## src/rtl/move_picker_if.sv

```systemverilog
// rtl/move_picker_if.sv - pick request/response bundle between move_picker and the search controller
//
// Purpose: carries one best-first pick per request from the picker back to the search.
// Signals:
//   pick_req    controller -> picker  request the next-best move
//   pick_valid  picker -> controller  one-cycle pulse, pick_index/pick_eval valid
//   pick_index  picker -> controller  selected move index, held until the next pick
//   pick_eval   picker -> controller  raw eval of the selected move
//   pick_done   picker -> controller  level, every move returned (or empty list)
//   pick_busy   picker -> controller  scan in progress
// Modports: master = search controller, slave = move_picker.

interface move_picker_if #(
   parameter int IDX_W      = 8,
   parameter int EVAL_WIDTH = 24
);
   logic                         pick_req;
   logic                         pick_valid;
   logic [IDX_W-1:0]             pick_index;
   logic signed [EVAL_WIDTH-1:0] pick_eval;
   logic                         pick_done;
   logic                         pick_busy;

   modport master (
      output pick_req,
      input  pick_valid, pick_index, pick_eval, pick_done, pick_busy
   );

   modport slave (
      input  pick_req,
      output pick_valid, pick_index, pick_eval, pick_done, pick_busy
   );
endinterface

```

## src/rtl/move_picker.sv

```systemverilog
// rtl/move_picker.sv - best-first move selector over the all_moves list
//
// Purpose: scans the finished move list once per request and returns the best
// not-yet-returned move, ordered PV first, then captures, then eval from the
// side to move's point of view; lowest index wins ties.
// Ports:
//   clk, reset        clock, synchronous active-high reset
//   am_moves_ready    list complete (sampled in IDLE)
//   am_move_count     number of moves in the list
//   white_to_move_in  side to move at the list's root
//   list_clear        discard the list, highest priority
//   am_move_index     read address into all_moves
//   eval_in, capture_in, pv_in  data of the addressed move, RD_LAT cycles after the address
//   pick              move_picker_if slave modport (request/response)

module move_picker #(
   parameter int MAX_POSITIONS_LOG2 = 8,
   parameter int EVAL_WIDTH         = 24,
   parameter int RD_LAT             = 3
) (
   input  logic                          clk,
   input  logic                          reset,
   input  logic                          am_moves_ready,
   input  logic [MAX_POSITIONS_LOG2-1:0] am_move_count,
   input  logic                          white_to_move_in,
   input  logic                          list_clear,
   output logic [MAX_POSITIONS_LOG2-1:0] am_move_index,
   input  logic signed [EVAL_WIDTH-1:0]  eval_in,
   input  logic                          capture_in,
   input  logic                          pv_in,
   move_picker_if.slave                  pick
);
   localparam int IW     = MAX_POSITIONS_LOG2;
   localparam int KW     = EVAL_WIDTH + 3;
   localparam int NMOVES = 2 ** IW;

   typedef enum logic [2:0] {
      IDLE, READY, SCAN_ISSUE, SCAN_WAIT, SCAN_CMP, EMIT
   } state_t;

   state_t                       state_q, state_d;
   logic [IW-1:0]                count_q, count_d;
   logic [IW-1:0]                i_q, i_d;
   logic [IW-1:0]                picked_q, picked_d;
   logic [IW-1:0]                best_idx_q, best_idx_d;
   logic [IW-1:0]                am_move_index_q, am_move_index_d;
   logic [IW-1:0]                pick_index_q, pick_index_d;
   logic                         wtm_q, wtm_d;
   logic                         best_valid_q, best_valid_d;
   logic                         done_q, done_d;
   logic                         pick_valid_q, pick_valid_d;
   logic [NMOVES-1:0]            used_q, used_d;
   logic [2:0]                   wait_q, wait_d;
   logic [KW-1:0]                best_key_q, best_key_d;
   logic signed [EVAL_WIDTH-1:0] best_eval_q, best_eval_d;
   logic signed [EVAL_WIDTH-1:0] pick_eval_q, pick_eval_d;
   logic signed [EVAL_WIDTH:0]   cand_s;
   logic [KW-1:0]                cand_key;

   // One extra bit keeps the negation of the most negative eval in range.
   // Flipping the sign bit of s turns the whole key into a plain unsigned compare.
   always_comb begin
      cand_s = {eval_in[EVAL_WIDTH-1], eval_in};
      if (!wtm_q) begin
         cand_s = -cand_s;
      end
      cand_key = {pv_in, capture_in, ~cand_s[EVAL_WIDTH], cand_s[EVAL_WIDTH-1:0]};
   end

   always_comb begin
      state_d         = state_q;
      count_d         = count_q;
      i_d             = i_q;
      picked_d        = picked_q;
      best_idx_d      = best_idx_q;
      am_move_index_d = am_move_index_q;
      pick_index_d    = pick_index_q;
      wtm_d           = wtm_q;
      best_valid_d    = best_valid_q;
      done_d          = done_q;
      pick_valid_d    = 1'b0;
      used_d          = used_q;
      wait_d          = wait_q;
      best_key_d      = best_key_q;
      best_eval_d     = best_eval_q;
      pick_eval_d     = pick_eval_q;

      case (state_q)
         IDLE: begin
            if (am_moves_ready) begin
               count_d  = am_move_count;
               wtm_d    = white_to_move_in;
               used_d   = '0;
               picked_d = '0;
               done_d   = (am_move_count == '0);
               state_d  = READY;
            end
         end
         READY: begin
            if (pick.pick_req && !done_q) begin
               i_d          = '0;
               best_valid_d = 1'b0;
               state_d      = SCAN_ISSUE;
            end
         end
         SCAN_ISSUE: begin
            if (i_q == count_q) begin
               // Outputs are registered here so they are valid throughout EMIT.
               pick_valid_d = 1'b1;
               pick_index_d = best_idx_q;
               pick_eval_d  = best_eval_q;
               state_d      = EMIT;
            end else if (used_q[i_q]) begin
               i_d = i_q + 1'b1;
            end else begin
               am_move_index_d = i_q;
               wait_d          = 3'(RD_LAT);
               state_d         = SCAN_WAIT;
            end
         end
         SCAN_WAIT: begin
            wait_d = wait_q - 3'd1;
            if (wait_d == 3'd0) begin
               state_d = SCAN_CMP;
            end
         end
         SCAN_CMP: begin
            // Strict greater-than keeps the earlier index on ties.
            if (!best_valid_q || (cand_key > best_key_q)) begin
               best_valid_d = 1'b1;
               best_key_d   = cand_key;
               best_idx_d   = i_q;
               best_eval_d  = eval_in;
            end
            i_d     = i_q + 1'b1;
            state_d = SCAN_ISSUE;
         end
         EMIT: begin
            used_d[best_idx_q] = 1'b1;
            picked_d           = picked_q + 1'b1;
            if (picked_d == count_q) begin
               done_d = 1'b1;
            end
            state_d = READY;
         end
         default: state_d = IDLE;
      endcase

      if (list_clear) begin
         state_d      = IDLE;
         done_d       = 1'b0;
         used_d       = '0;
         picked_d     = '0;
         pick_valid_d = 1'b0;
      end
   end

   always_ff @(posedge clk) begin
      if (reset) begin
         state_q         <= IDLE;
         count_q         <= '0;
         i_q             <= '0;
         picked_q        <= '0;
         best_idx_q      <= '0;
         am_move_index_q <= '0;
         pick_index_q    <= '0;
         wtm_q           <= 1'b0;
         best_valid_q    <= 1'b0;
         done_q          <= 1'b0;
         pick_valid_q    <= 1'b0;
         used_q          <= '0;
         wait_q          <= '0;
         best_key_q      <= '0;
         best_eval_q     <= '0;
         pick_eval_q     <= '0;
      end else begin
         state_q         <= state_d;
         count_q         <= count_d;
         i_q             <= i_d;
         picked_q        <= picked_d;
         best_idx_q      <= best_idx_d;
         am_move_index_q <= am_move_index_d;
         pick_index_q    <= pick_index_d;
         wtm_q           <= wtm_d;
         best_valid_q    <= best_valid_d;
         done_q          <= done_d;
         pick_valid_q    <= pick_valid_d;
         used_q          <= used_d;
         wait_q          <= wait_d;
         best_key_q      <= best_key_d;
         best_eval_q     <= best_eval_d;
         pick_eval_q     <= pick_eval_d;
      end
   end

   assign am_move_index   = am_move_index_q;
   assign pick.pick_valid = pick_valid_q;
   assign pick.pick_index = pick_index_q;
   assign pick.pick_eval  = pick_eval_q;
   assign pick.pick_done  = done_q;
   assign pick.pick_busy  = (state_q == SCAN_ISSUE) || (state_q == SCAN_WAIT) ||
                            (state_q == SCAN_CMP)   || (state_q == EMIT);
endmodule
```

## src/flat_wrapper.sv

```systemverilog
// flat-port wrapper written by rule: the top's interface ports become plain ports
module move_picker_flat 
#(
   parameter int MAX_POSITIONS_LOG2 = 8,
   parameter int EVAL_WIDTH         = 24,
   parameter int RD_LAT             = 3
)
  (clk, reset, am_moves_ready, am_move_count, white_to_move_in, list_clear, am_move_index, eval_in, capture_in, pv_in, pick_pick_req, pick_pick_valid, pick_pick_index, pick_pick_eval, pick_pick_done, pick_pick_busy);
  move_picker_if #(.EVAL_WIDTH(EVAL_WIDTH)) pick_i ();
  input  logic clk;
  input  logic reset;
  input  logic am_moves_ready;
  input  logic [MAX_POSITIONS_LOG2-1:0] am_move_count;
  input  logic white_to_move_in;
  input  logic list_clear;
  output logic [MAX_POSITIONS_LOG2-1:0] am_move_index;
  input  logic signed [EVAL_WIDTH-1:0] eval_in;
  input  logic capture_in;
  input  logic pv_in;
  input wire logic [$bits(pick_i.pick_req)-1:0] pick_pick_req;
  output wire logic [$bits(pick_i.pick_valid)-1:0] pick_pick_valid;
  output wire logic [$bits(pick_i.pick_index)-1:0] pick_pick_index;
  output wire logic [$bits(pick_i.pick_eval)-1:0] pick_pick_eval;
  output wire logic [$bits(pick_i.pick_done)-1:0] pick_pick_done;
  output wire logic [$bits(pick_i.pick_busy)-1:0] pick_pick_busy;
  assign pick_i.pick_req = pick_pick_req;
  assign pick_pick_valid = pick_i.pick_valid;
  assign pick_pick_index = pick_i.pick_index;
  assign pick_pick_eval = pick_i.pick_eval;
  assign pick_pick_done = pick_i.pick_done;
  assign pick_pick_busy = pick_i.pick_busy;
  move_picker #(.MAX_POSITIONS_LOG2(MAX_POSITIONS_LOG2), .EVAL_WIDTH(EVAL_WIDTH), .RD_LAT(RD_LAT)) u_core (.clk(clk), .reset(reset), .am_moves_ready(am_moves_ready), .am_move_count(am_move_count), .white_to_move_in(white_to_move_in), .list_clear(list_clear), .am_move_index(am_move_index), .eval_in(eval_in), .capture_in(capture_in), .pv_in(pv_in), .pick(pick_i));
endmodule
```

## config.mk

```make
export PLATFORM = asap7
export DESIGN_NAME = move_picker_flat
export DESIGN_NICKNAME = d
export VERILOG_FILES = /design/src/rtl/move_picker_if.sv /design/src/rtl/move_picker.sv /design/src/flat_wrapper.sv
export SDC_FILE = /design/constraint.sdc
export NUM_CORES = 1
export LEC_CHECK = 0
export BUFFER_PORTS_ARGS = -buffer_cell BUFx2_ASAP7_75t_R
export CAP_MARGIN = 20
export CORE_MARGIN = 1
export CORE_UTILIZATION = 39
export CORNER = TC
export DETAILED_ROUTE_END_ITERATION = 6
export HOLD_SLACK_MARGIN = 10.0
export SYNTH_ARGS = -nofsm -noshare
export SYNTH_HDL_FRONTEND = slang
export SYNTH_SLANG_ARGS = --single-unit
```

## constraint.sdc

```tcl
# times in ps, capacitances in fF
create_clock -name clk -period 1190 [get_ports clk]
set_input_delay 119 -clock clk [delete_from_list [all_inputs] [get_ports clk]]
set_output_delay 119 -clock clk [all_outputs]
set_load 1 [all_outputs]
```

==> results of run 1 <==
## cells in the mapped netlist (2+ instances only)
cell	number	area [um^2]
DFFHQNx1	388	113.1
OA21x2	274	27.96
NOR2x1	268	23.44
OA211x2	240	27.99
NAND2x1	228	19.95
INVx1	197	8.617
BUFx2	159	11.59
OR3x1	110	9.623
AND2x2	49	4.287
AO21x1	37	3.237
AND3x1	36	3.149
OR4x1	36	3.674
OAI21x1	33	3.849
XOR2x2	30	4.811
XNOR2x2	26	4.170
AOI21x1	23	2.683
OR2x2	23	2.012
AND5x1	11	1.283
OA31x2	10	2.187
BUFx12f	8	2.100
AND4x1	7	0.7144
BUFx6f	7	1.021
OAI22x1	7	1.021
OR5x1	6	0.6998
AO221x1	4	0.5832
AO22x1	4	0.5249
NAND3x1	4	0.6415
BUFx3	3	0.2624
MAJx2	3	0.3937
OA33x2	3	0.4374
NOR3x1	2	0.3208
## worst paths after layout
path                                        endpoint  slack [ps]  cells past startpoint
worst min register to register    u_core.used_q[178]          53                      1
worst max-delay path            u_core.best_key_q[3]         462                     12
worst max register to register  u_core.best_key_q[3]         462                     12
worst min-delay path               u_core.count_q[2]          51                      2
## layout make-up
type | instances | area [um^2] | area share
Clock buffer | 35 | 9.273 | 0.03112
Tap cell | 251 | 7.319 | 0.02456
Inverter | 197 | 8.631 | 0.02896
Sequential cell | 388 | 113.2 | 0.3799
Clock inverter | 7 | 0.9623 | 0.003229
Timing Repair Buffer | 96 | 7.494 | 0.02515
Multi-Input combinational cell | 1484 | 151.1 | 0.5071
## state kept, by name, summed over array words and instances, names as in the netlist
register / flops
u_core.count_q: 8
u_core.pick.pick_eval: 24
u_core.wait_q: 3
u_core.pick.pick_valid: 1
u_core.best_idx_q: 8
u_core.best_eval_q: 24
u_core.pick.pick_done: 1
u_core.best_valid_q: 1
u_core.wtm_q: 1
u_core.used_q: 256
u_core.best_key_q: 26
u_core.pick.pick_index: 8
u_core.state_q: 3
u_core.i_q: 8
u_core.picked_q: 8
u_core.am_move_index: 8
## kinds of logic (layout without fill, tap and decap cells)
family                   after synthesis  after routing  share of synthesized area
AND/OR/NAND/NOR                      781            781                     0.2429
flip-flops                           388            388                     0.3931
adder cells (fa/ha/maj)                3              3                   0.001368
AO/OA/AOI/OAI                        642            642                     0.2483
buffers and inverters                374            335                    0.08195
XOR/XNOR                              58             58                    0.03242
## per-layer routing
metal	global-route usage	wire, um
M6	0	0
M7	0	0
M4	0.02061	534
M5	0.01114	103
M3	0.1789	3147
M2	0.2135	2631
## power groups by stage
| stage | Sequential (mW) | Clock (mW) | Combinational, mW |
|---|---|---|---|
| 3_5_place_dp | 0.406 | 0 | 0.0664 |
| 4_1_cts | 0.393 | 0.314 | 0.0665 |
| 3_3_place_gp | 0.406 | 0 | 0.0657 |
| 2_1_floorplan | 0.403 | 0 | 0.0605 |
| 5_1_grt | 0.391 | 0.325 | 0.0699 |
| 6_report | 0.392 | 0.311 | 0.0669 |
==> flow_summary_export.csv, run 1 <==
group,metric,value,unit
status,outcome,"complete, no violations",
power_and_ir_drop,switching_share,0.2366,
synthesis,yosys_warnings,1,
floorplanning,coreArea,731.9,um^2
power_and_ir_drop,power_density,2583,nW/um^2
critical_path,cp_num_buf_inv,2,
timing,tightest_slew,304.8,ps
clocking,cts_resized,0,
synthesis,synthesis.area,287.9,um^2
global_routing,grt_pass1_wl,9647,um
floorplanning,die_h,29.17,um
power_and_ir_drop,power,769.8,uW
global_routing,grt_pass1_vias,17530,
route,finalWirelength,6416,um
timing,finalWorstSetupSlack,462.2,ps
min_path,hold_path_class,"input pin to flop",
route,drt_iter0_drc,559,
timing,fin_tns_setup,0,ps
power_and_ir_drop,switchingPower,182.1,uW
power_and_ir_drop,power.share.sequential,0.509,
timing,relSlewSlack,0.04748,
global_routing,grtUsageTotal,0.08736,
route,wl_per_cell,2.610,um
clocking,hold_buffers,0,
critical_path,crit_family,"compound AO/OA/AOI/OAI gates",
finish,final_cell_mix,"DFFHQNx1, OA21x2, NOR2x1, OA211x2, NAND2x1",
finish,area_delta_synth_final,3.525,%
critical_path,worstPathArrival,807,ps
critical_path,cp-start-kind,"flop",
floorplanning,rows,100,
finish,final_area,298.0,um^2
power_and_ir_drop,ir_drop,0.001284,V
critical_path,slowest_delay,156,ps
timing,slew_viol_final,0,
synthesis,yosys_register_bits,388,
placement,gp_congestion,0.5533,
synthesis,yosys.cell_types.count,41,
clocking,cts_made_buffers,23,
finish,layoutNonFillerInstCount,2458,
finish,layout.nets,2230,
floorplanning,die_x,29.17,um
global_routing,grt_max_degree,141,
timing,setup_viol,0,
global_routing,grt-ovfl-total,0,
timing,finalClockSkew,12.87,ps
critical_path,r2r_start,"u_core.wtm_q",
placement,dpl.hpwl,3907,um
critical_path,crit_type,"flop to flop",
finish,drive_above_1_share,0.3647,
placement,dp.cells,2416,
placement,place_ws,397.1,ps
synthesis,netlist_instances,2246,
critical_path,endpoint_kind,"flop",
floorplanning,dieArea,850.7,um^2
finish,fin_util,0.4072,
power_and_ir_drop,p_comb_frac,0.087,
route,drc,0,
clocking,clockBufferDepth,3,
critical_path,cpMaxStageDelayCell,"DFFHQNx1",
critical_path,cp_cell_sequence,"INVx1 -> OR3x1 -> AND5x1 -> OA31x2 -> OA22x2 -> OA31x2 -> OA211x2 -> OAI21x1 -> AO21x2 -> BUFx3 -> AND2x2 -> OA21x2",
floorplanning,ios,83,
route,via_per_inst,7.952,
clocking,clkTransAtPathRegs,22,ps
finish,layout_commonest_cell,"DFFHQNx1",
synthesis,synth_flop_cell,"DFFHQNx1",
route,vias,19550,
clocking,cts_tree,"done",
clocking,clkSinkCount,388,
timing,post-route-period-util,0.6116,
power_and_ir_drop,internal_power,587.4,uW
finish,antenna_cells,0,
placement,io_buffers,82,
timing,rsz0062_at_grt,"no",
clocking,root_buffer,"BUFx8",
timing,hold_viol,0,
finish,n_fill_cell,3464,
critical_path,worstPathRequired,1269,ps
timing,whs,51.31,ps
floorplanning,initial_core_util,0.3933,
timing,period_minus_slack,727.8,ps
critical_path,cp_common_cell,"OA31x2",
timing,fmax,1374,MHz
clocking,htree_levels,1,
clocking,cts_setup_buffers,0,
power_and_ir_drop,p_clk_frac,0.404,
route,ant_nets,0,
critical_path,path_max_fanout,68,
synthesis,ys_seq_area_frac,0.3931,
synthesis,synth_nets,2286,
clocking,clkLatencyLatePin,99,ps
placement,placed_area,287.8,um^2
min_path,min-delay-start,"am_move_count[2]",
synthesis,synth_area_per_cell,0.1282,um^2
job,drv_cap,0,
power_and_ir_drop,p_leak,287.9,nW
synthesis,synthArstFlopShare,0,
route,drtPass1Iterations,4,
critical_path,crit_start,"u_core.wtm_q",
No activity file was read; power rests on OpenSTA's default activity.
==> inputs of run 2 (changes only) <==
clock period = 730 ps   (was 1190 ps; I/O delays follow)
==> flow_summary_export.csv, run 2 (synthesis gave the netlist of run 1 again) <==
group,metric,value,unit
clocking,clkTransAtPathRegs,19,ps
finish,register_area,113.2,um^2
timing,fin_tns_setup,0,ps
floorplanning,die_x,29.17,um
clocking,clkSinkCount,388,
clocking,clockBufferDepth,3,
route,vias,19770,
finish,largestRegisters,"u_core.used_q: 256 flops, u_core.best_key_q: 26 flops",
route,drc,0,
power_and_ir_drop,p_leak,292.5,nW
finish,antenna_cells,0,
floorplanning,rows,100,
critical_path,worstPathArrival,694,ps
clocking,root_buffer,"BUFx8",
power_and_ir_drop,internal_power,969.0,uW
timing,tightest_slew,405.3,ps
placement,gp_congestion,0.5460,
floorplanning,die_h,29.17,um
finish,final_cell_mix,"DFFHQNx1, OA21x2, NOR2x1, OA211x2, NAND2x1",
timing,hold_viol,0,
clocking,cts_made_buffers,23,
floorplanning,ios,83,
route,drtPass1Iterations,4,
power_and_ir_drop,p_clk_frac,0.407,
finish,multiInputGateArea,151.1,um^2
placement,dpl.hpwl,3981,um
timing,fmax,1634,MHz
clocking,cts_tree,"done",
power_and_ir_drop,ir_drop,0.001892,V
critical_path,crit_type,"flop to flop",
clocking,cts_resized,0,
finish,largest_reg_flops,256,
finish,drive_above_1_share,0.3724,
critical_path,endpoint_kind,"flop",
global_routing,grt_max_degree,116,
global_routing,grt-ovfl-total,0,
min_path,hold_path_class,"input pin to flop",
finish,area_delta_synth_final,4.407,%
route,wl_per_cell,2.614,um
clocking,clkLatencyLatePin,98,ps
global_routing,grt_pass1_wl,9714,um
route,drt_iter0_drc,377,
power_and_ir_drop,power.share.sequential,0.505,
critical_path,ff2ff_setup_slack,118,ps
critical_path,cp_cell_sequence,"INVx1 -> BUFx3 -> AO21x1 -> OAI21x1 -> OA211x2 -> OA33x2 -> AND5x1 -> OR3x1 -> OR2x2 -> NOR2x1 -> OA21x2 -> OA21x2",
timing,slew_viol_final,58,
finish,layout.nets,2258,
placement,io_buffers,82,
route,dr_wl_m4,456,um
timing,post-route-period-util,0.8383,
timing,setup_viol,0,
finish,layout_commonest_cell,"DFFHQNx1",
power_and_ir_drop,p_comb_frac,0.089,
clocking,htree_levels,1,
global_routing,grtUsageTotal,0.08807,
timing,rsz0062_at_grt,"no",
floorplanning,dieArea,850.7,um^2
timing,relSlewSlack,-0.2666,
critical_path,slowest_delay,109,ps
clocking,cts_setup_buffers,0,
critical_path,cpMaxStageDelayCell,"DFFHQNx3",
job,drv_cap,0,
floorplanning,initial_core_util,0.3933,
status,outcome,"finished with violations",
route,ant_nets,0,
route,finalWirelength,6496,um
floorplanning,coreArea,731.9,um^2
timing,finalWorstSetupSlack,118.0,ps
critical_path,cp_common_cell,"OA21x2",
power_and_ir_drop,power_density,4202,nW/um^2
critical_path,cp-start-kind,"flop",
finish,top_register,"u_core.used_q",
route,via_per_inst,7.954,
critical_path,worstPathRequired,812,ps
route,route.m3.wl,3225,um
finish,n_fill_cell,3509,
global_routing,grt_pass1_vias,17730,
status,failed_checks,"slew limit",
timing,finalClockSkew,12.00,ps
critical_path,path_max_fanout,24,
power_and_ir_drop,switching_share,0.2325,
power_and_ir_drop,switchingPower,293.7,uW
route,drt-m2-wl,2724,um
placement,place_ws,117.9,ps
timing,period_minus_slack,612.0,ps
run 2: cell count changes in the layout (fill, tap and decap cells not counted), sizes merged:
cell	before	now
BUF	131	162
CKINVDC	1	0
INV	203	200
run 2: layout make-up:
class                           count  area share
Clock buffer                       38     0.03255
Clock inverter                      3    0.001213
Inverter                          197     0.02872
Multi-Input combinational cell   1484      0.5028
Sequential cell                   388      0.3767
Tap cell                          251     0.02435
Timing Repair Buffer              124     0.03367
run 2: timing repair:
action,4_1_cts,5_1_grt
hold buffers,18,2
setup endpoints to repair,0,0
hold endpoints to repair,18,2
run 2: worst paths after layout:
| path | start | endpoint | depth (start not counted) |
|---|---|---|---|
| setup / recovery | u_core.i_q[0] | u_core.wait_q[1] | 12 |
| hold / removal | eval_in[2] | u_core.best_eval_q[2] | 2 |
| setup reg to reg | u_core.i_q[0] | u_core.wait_q[1] | 12 |
| hold reg to reg | u_core.used_q[162] | u_core.used_q[162] | 1 |
run 2: metal layers:
layer | share of wire | global-route usage | vias to the layer above
M6 | 0 | 0 | 0
M4 | 0.070 | 0.01528 | 98
M1 | - | - | 7542
M2 | 0.42 | 0.2154 | 11260
M5 | 0.014 | 0.009980 | 0
M3 | 0.50 | 0.1853 | 867
M7 | 0 | 0 | -
run 2: power by group through the flow:
stage / sequential, mW / clock (mW) / combinational (mW)
detailed placement: 0.660 / 0 / 0.110
global placement: 0.660 / 0 / 0.109
global route: 0.636 / 0.536 / 0.117
finish: 0.637 / 0.513 / 0.112
CTS: 0.639 / 0.519 / 0.112
floorplan: 0.657 / 0 / 0.0985
run 2: critical path: cells and delay by family (launching register included):
| family | cells | cell delay (ps) |
|---|---|---|
| simple gates | 4 | 149 |
| compound gates | 6 | 177 |
| buf+inv | 2 | 138 |
| flops | 1 | 109 |
run 2: stage by stage:
step | hold slack [ps] | total power, mW | utilization | instances | cell area, um^2
after detailed placement | 52.77 | 0.7695 | 0.3948 | 2424 | 288.9
final | 15.93 | 1.263 | 0.4106 | 2485 | 300.5
after floorplan | 50.54 | 0.7560 | - | 2246 | 287.9
after CTS | 10.79 | 1.269 | 0.4104 | 2483 | 300.4
after global routing | 10.39 | 1.289 | 0.4106 | 2485 | 300.5
after global placement | 51.97 | 0.7685 | 0.3948 | 2424 | 288.9
==> inputs of run 3 (changes only) <==
clock period = 540 ps   (was 730 ps; I/O delays follow)
==> flow_summary_export.csv, run 3 (synthesis gave the netlist of run 1 again) <==
group,metric,value,unit
critical_path,path_max_fanout,88,
timing,fmax,1836,MHz
timing,fin_tns_setup,-8.549,ps
placement,dpl.hpwl,4128,um
critical_path,endpoint_kind,"flop",
power_and_ir_drop,switchingPower,407.7,uW
timing,finalClockSkew,12.95,ps
clocking,clockBufferDepth,3,
critical_path,cp_common_cell,"OR3x1",
clocking,cts_tree,"done",
route,route.m3.wl,3303,um
floorplanning,ios,83,
clocking,clkTransAtPathRegs,20,ps
power_and_ir_drop,power.share.sequential,0.505,
critical_path,cp_num_buf_inv,1,
route,ant_nets,0,
finish,n_fill_cell,3484,
timing,finalWorstSetupSlack,-4.719,ps
finish,drive_above_1_share,0.3902,
clocking,htree_levels,1,
status,outcome,"finished with violations",
critical_path,r2r_cells,11,
critical_path,path_depth,11,
timing,slew_viol_final,0,
floorplanning,dieArea,850.7,um^2
global_routing,grt_pass1_vias,17990,
power_and_ir_drop,p_comb_frac,0.095,
finish,register_area,113.2,um^2
critical_path,cp-start-kind,"flop",
critical_path,cp_cell_sequence,"BUFx24 -> OA211x2 -> OR3x1 -> OA211x2 -> OR4x1 -> AND5x1 -> OR3x1 -> OR3x1 -> AND4x1 -> OR3x1 -> AOI21x1",
timing,tightest_slew,257.3,ps
finish,multiInputGateArea,151.1,um^2
floorplanning,initial_core_util,0.3933,
critical_path,cpMaxStageDelayCell,"DFFHQNx3",
critical_path,worstPathRequired,617,ps
floorplanning,die_x,29.17,um
power_and_ir_drop,switching_share,0.2396,
global_routing,grt-ovfl-total,0,
finish,largest_reg_flops,256,
global_routing,grtUsageTotal,0.08985,
route,via_per_inst,7.824,
finish,fin_util,0.4193,
min_path,hold_path_class,"input pin to flop",
route,drt_iter0_drc,462,
power_and_ir_drop,power,1.702,mW
finish,largestRegisters,"u_core.used_q: 256 flops, u_core.best_key_q: 26 flops",
route,drt-m2-wl,2673,um
finish,final_cell_mix,"DFFHQNx1, OA21x2, NOR2x1, OA211x2, NAND2x1",
timing,post-route-period-util,1.009,
route,vias,19950,
finish,area_delta_synth_final,6.610,%
timing,hold_viol,0,
critical_path,crit_type,"flop to flop",
clocking,root_buffer,"BUFx8",
status,failed_checks,"setup timing",
floorplanning,die_h,29.17,um
route,drc,0,
power_and_ir_drop,ir_drop,0.002659,V
job,drv_cap,0,
route,drtPass1Iterations,4,
finish,layout_commonest_cell,"DFFHQNx1",
clocking,cts_made_buffers,23,
critical_path,slowest_delay,78,ps
power_and_ir_drop,power_density,5545,nW/um^2
route,dr_wl_m4,484,um
global_routing,grt_pass1_wl,9923,um
clocking,clkSinkCount,388,
finish,layout.nets,2322,
power_and_ir_drop,p_leak,303.1,nW
timing,period_minus_slack,544.7,ps
power_and_ir_drop,internal_power,1.294,mW
clocking,cts_setup_buffers,0,
route,finalWirelength,6572,um
route,wl_per_cell,2.577,um
placement,io_buffers,82,
finish,final_area,306.9,um^2
critical_path,crit_family,"simple AND/OR/NAND/NOR gates",
min_path,holdPathStages,3,
power_and_ir_drop,p_clk_frac,0.400,
placement,gp_congestion,0.5571,
clocking,cts_resized,0,
finish,top_register,"u_core.used_q",
finish,antenna_cells,0,
floorplanning,rows,100,
timing,relSlewSlack,0.1960,
timing,whs,12.60,ps
timing,setup_viol,2,
timing,rsz0062_at_grt,"no",
placement,placed_area,292.7,um^2
clocking,clkLatencyLatePin,99,ps
floorplanning,coreArea,731.9,um^2
global_routing,grt_max_degree,89,
critical_path,worstPathArrival,622,ps
[run 3: cell count changes in the layout (fill, tap and decap cells not counted), sizes merged]
| cell | before | now |
|---|---|---|
| CKINVDC | 0 | 2 |
| BUF | 162 | 224 |
| INV | 200 | 201 |
[run 3: metal layers]
metal  track usage  share of wire
M2          0.2167           0.41
M3          0.1907           0.50
M4         0.01523          0.074
M5         0.01174          0.017
M6               0              0
M7               0              0
[run 3: power by group through the flow]
stage | combinational, mW | clock [mW] | sequential, mW
2_1_floorplan | 0.133 | 0 | 0.889
3_3_place_gp | 0.154 | 0 | 0.890
6_report | 0.162 | 0.680 | 0.860
3_5_place_dp | 0.155 | 0 | 0.890
5_1_grt | 0.169 | 0.710 | 0.858
4_1_cts | 0.162 | 0.685 | 0.861
[run 3: area by class of cell]
class	instances	share of cell area
timing repair buffer	188	0.05321
clock buffer	36	0.02960
tap	251	0.02385
sequential	388	0.3689
inverter	197	0.02813
clock inverter	6	0.003896
multi-input combinational	1484	0.4924
[run 3: worst reg2reg max path, stage delays in order, from the launching register on]
cell	delay [ps]
DFFHQNx3	78
BUFx24	40
OA211x2	99
OR3x1	30
OA211x2	40
OR4x1	39
AND5x1	29
OR3x1	31
OR3x1	55
AND4x1	33
OR3x1	33
AOI21x1	15
[run 3: timing repair]
item / 4_1_cts / 5_1_grt
setup endpoints to repair: 0 / 2
hold buffers: 54 / 0
endpoints found under the hold margin: 40 / 0
[run 3: through the flow]
step	cells	setup WS [ps]
3_3_place_gp	2454	25.09
5_1_grt	2550	12.70
2_1_floorplan	2246	53.27
6_report	2550	-4.719
3_5_place_dp	2454	19.12
4_1_cts	2550	29.97
[run 3: final timing paths]
kind / start / end / slack [ps]
max: u_core.i_q[0] / u_core.i_q[2] / -5
min: reset / u_core.best_valid_q / 13
max reg2reg: u_core.i_q[0] / u_core.i_q[2] / -5
min reg2reg: u_core.used_q[178] / u_core.used_q[178] / 52
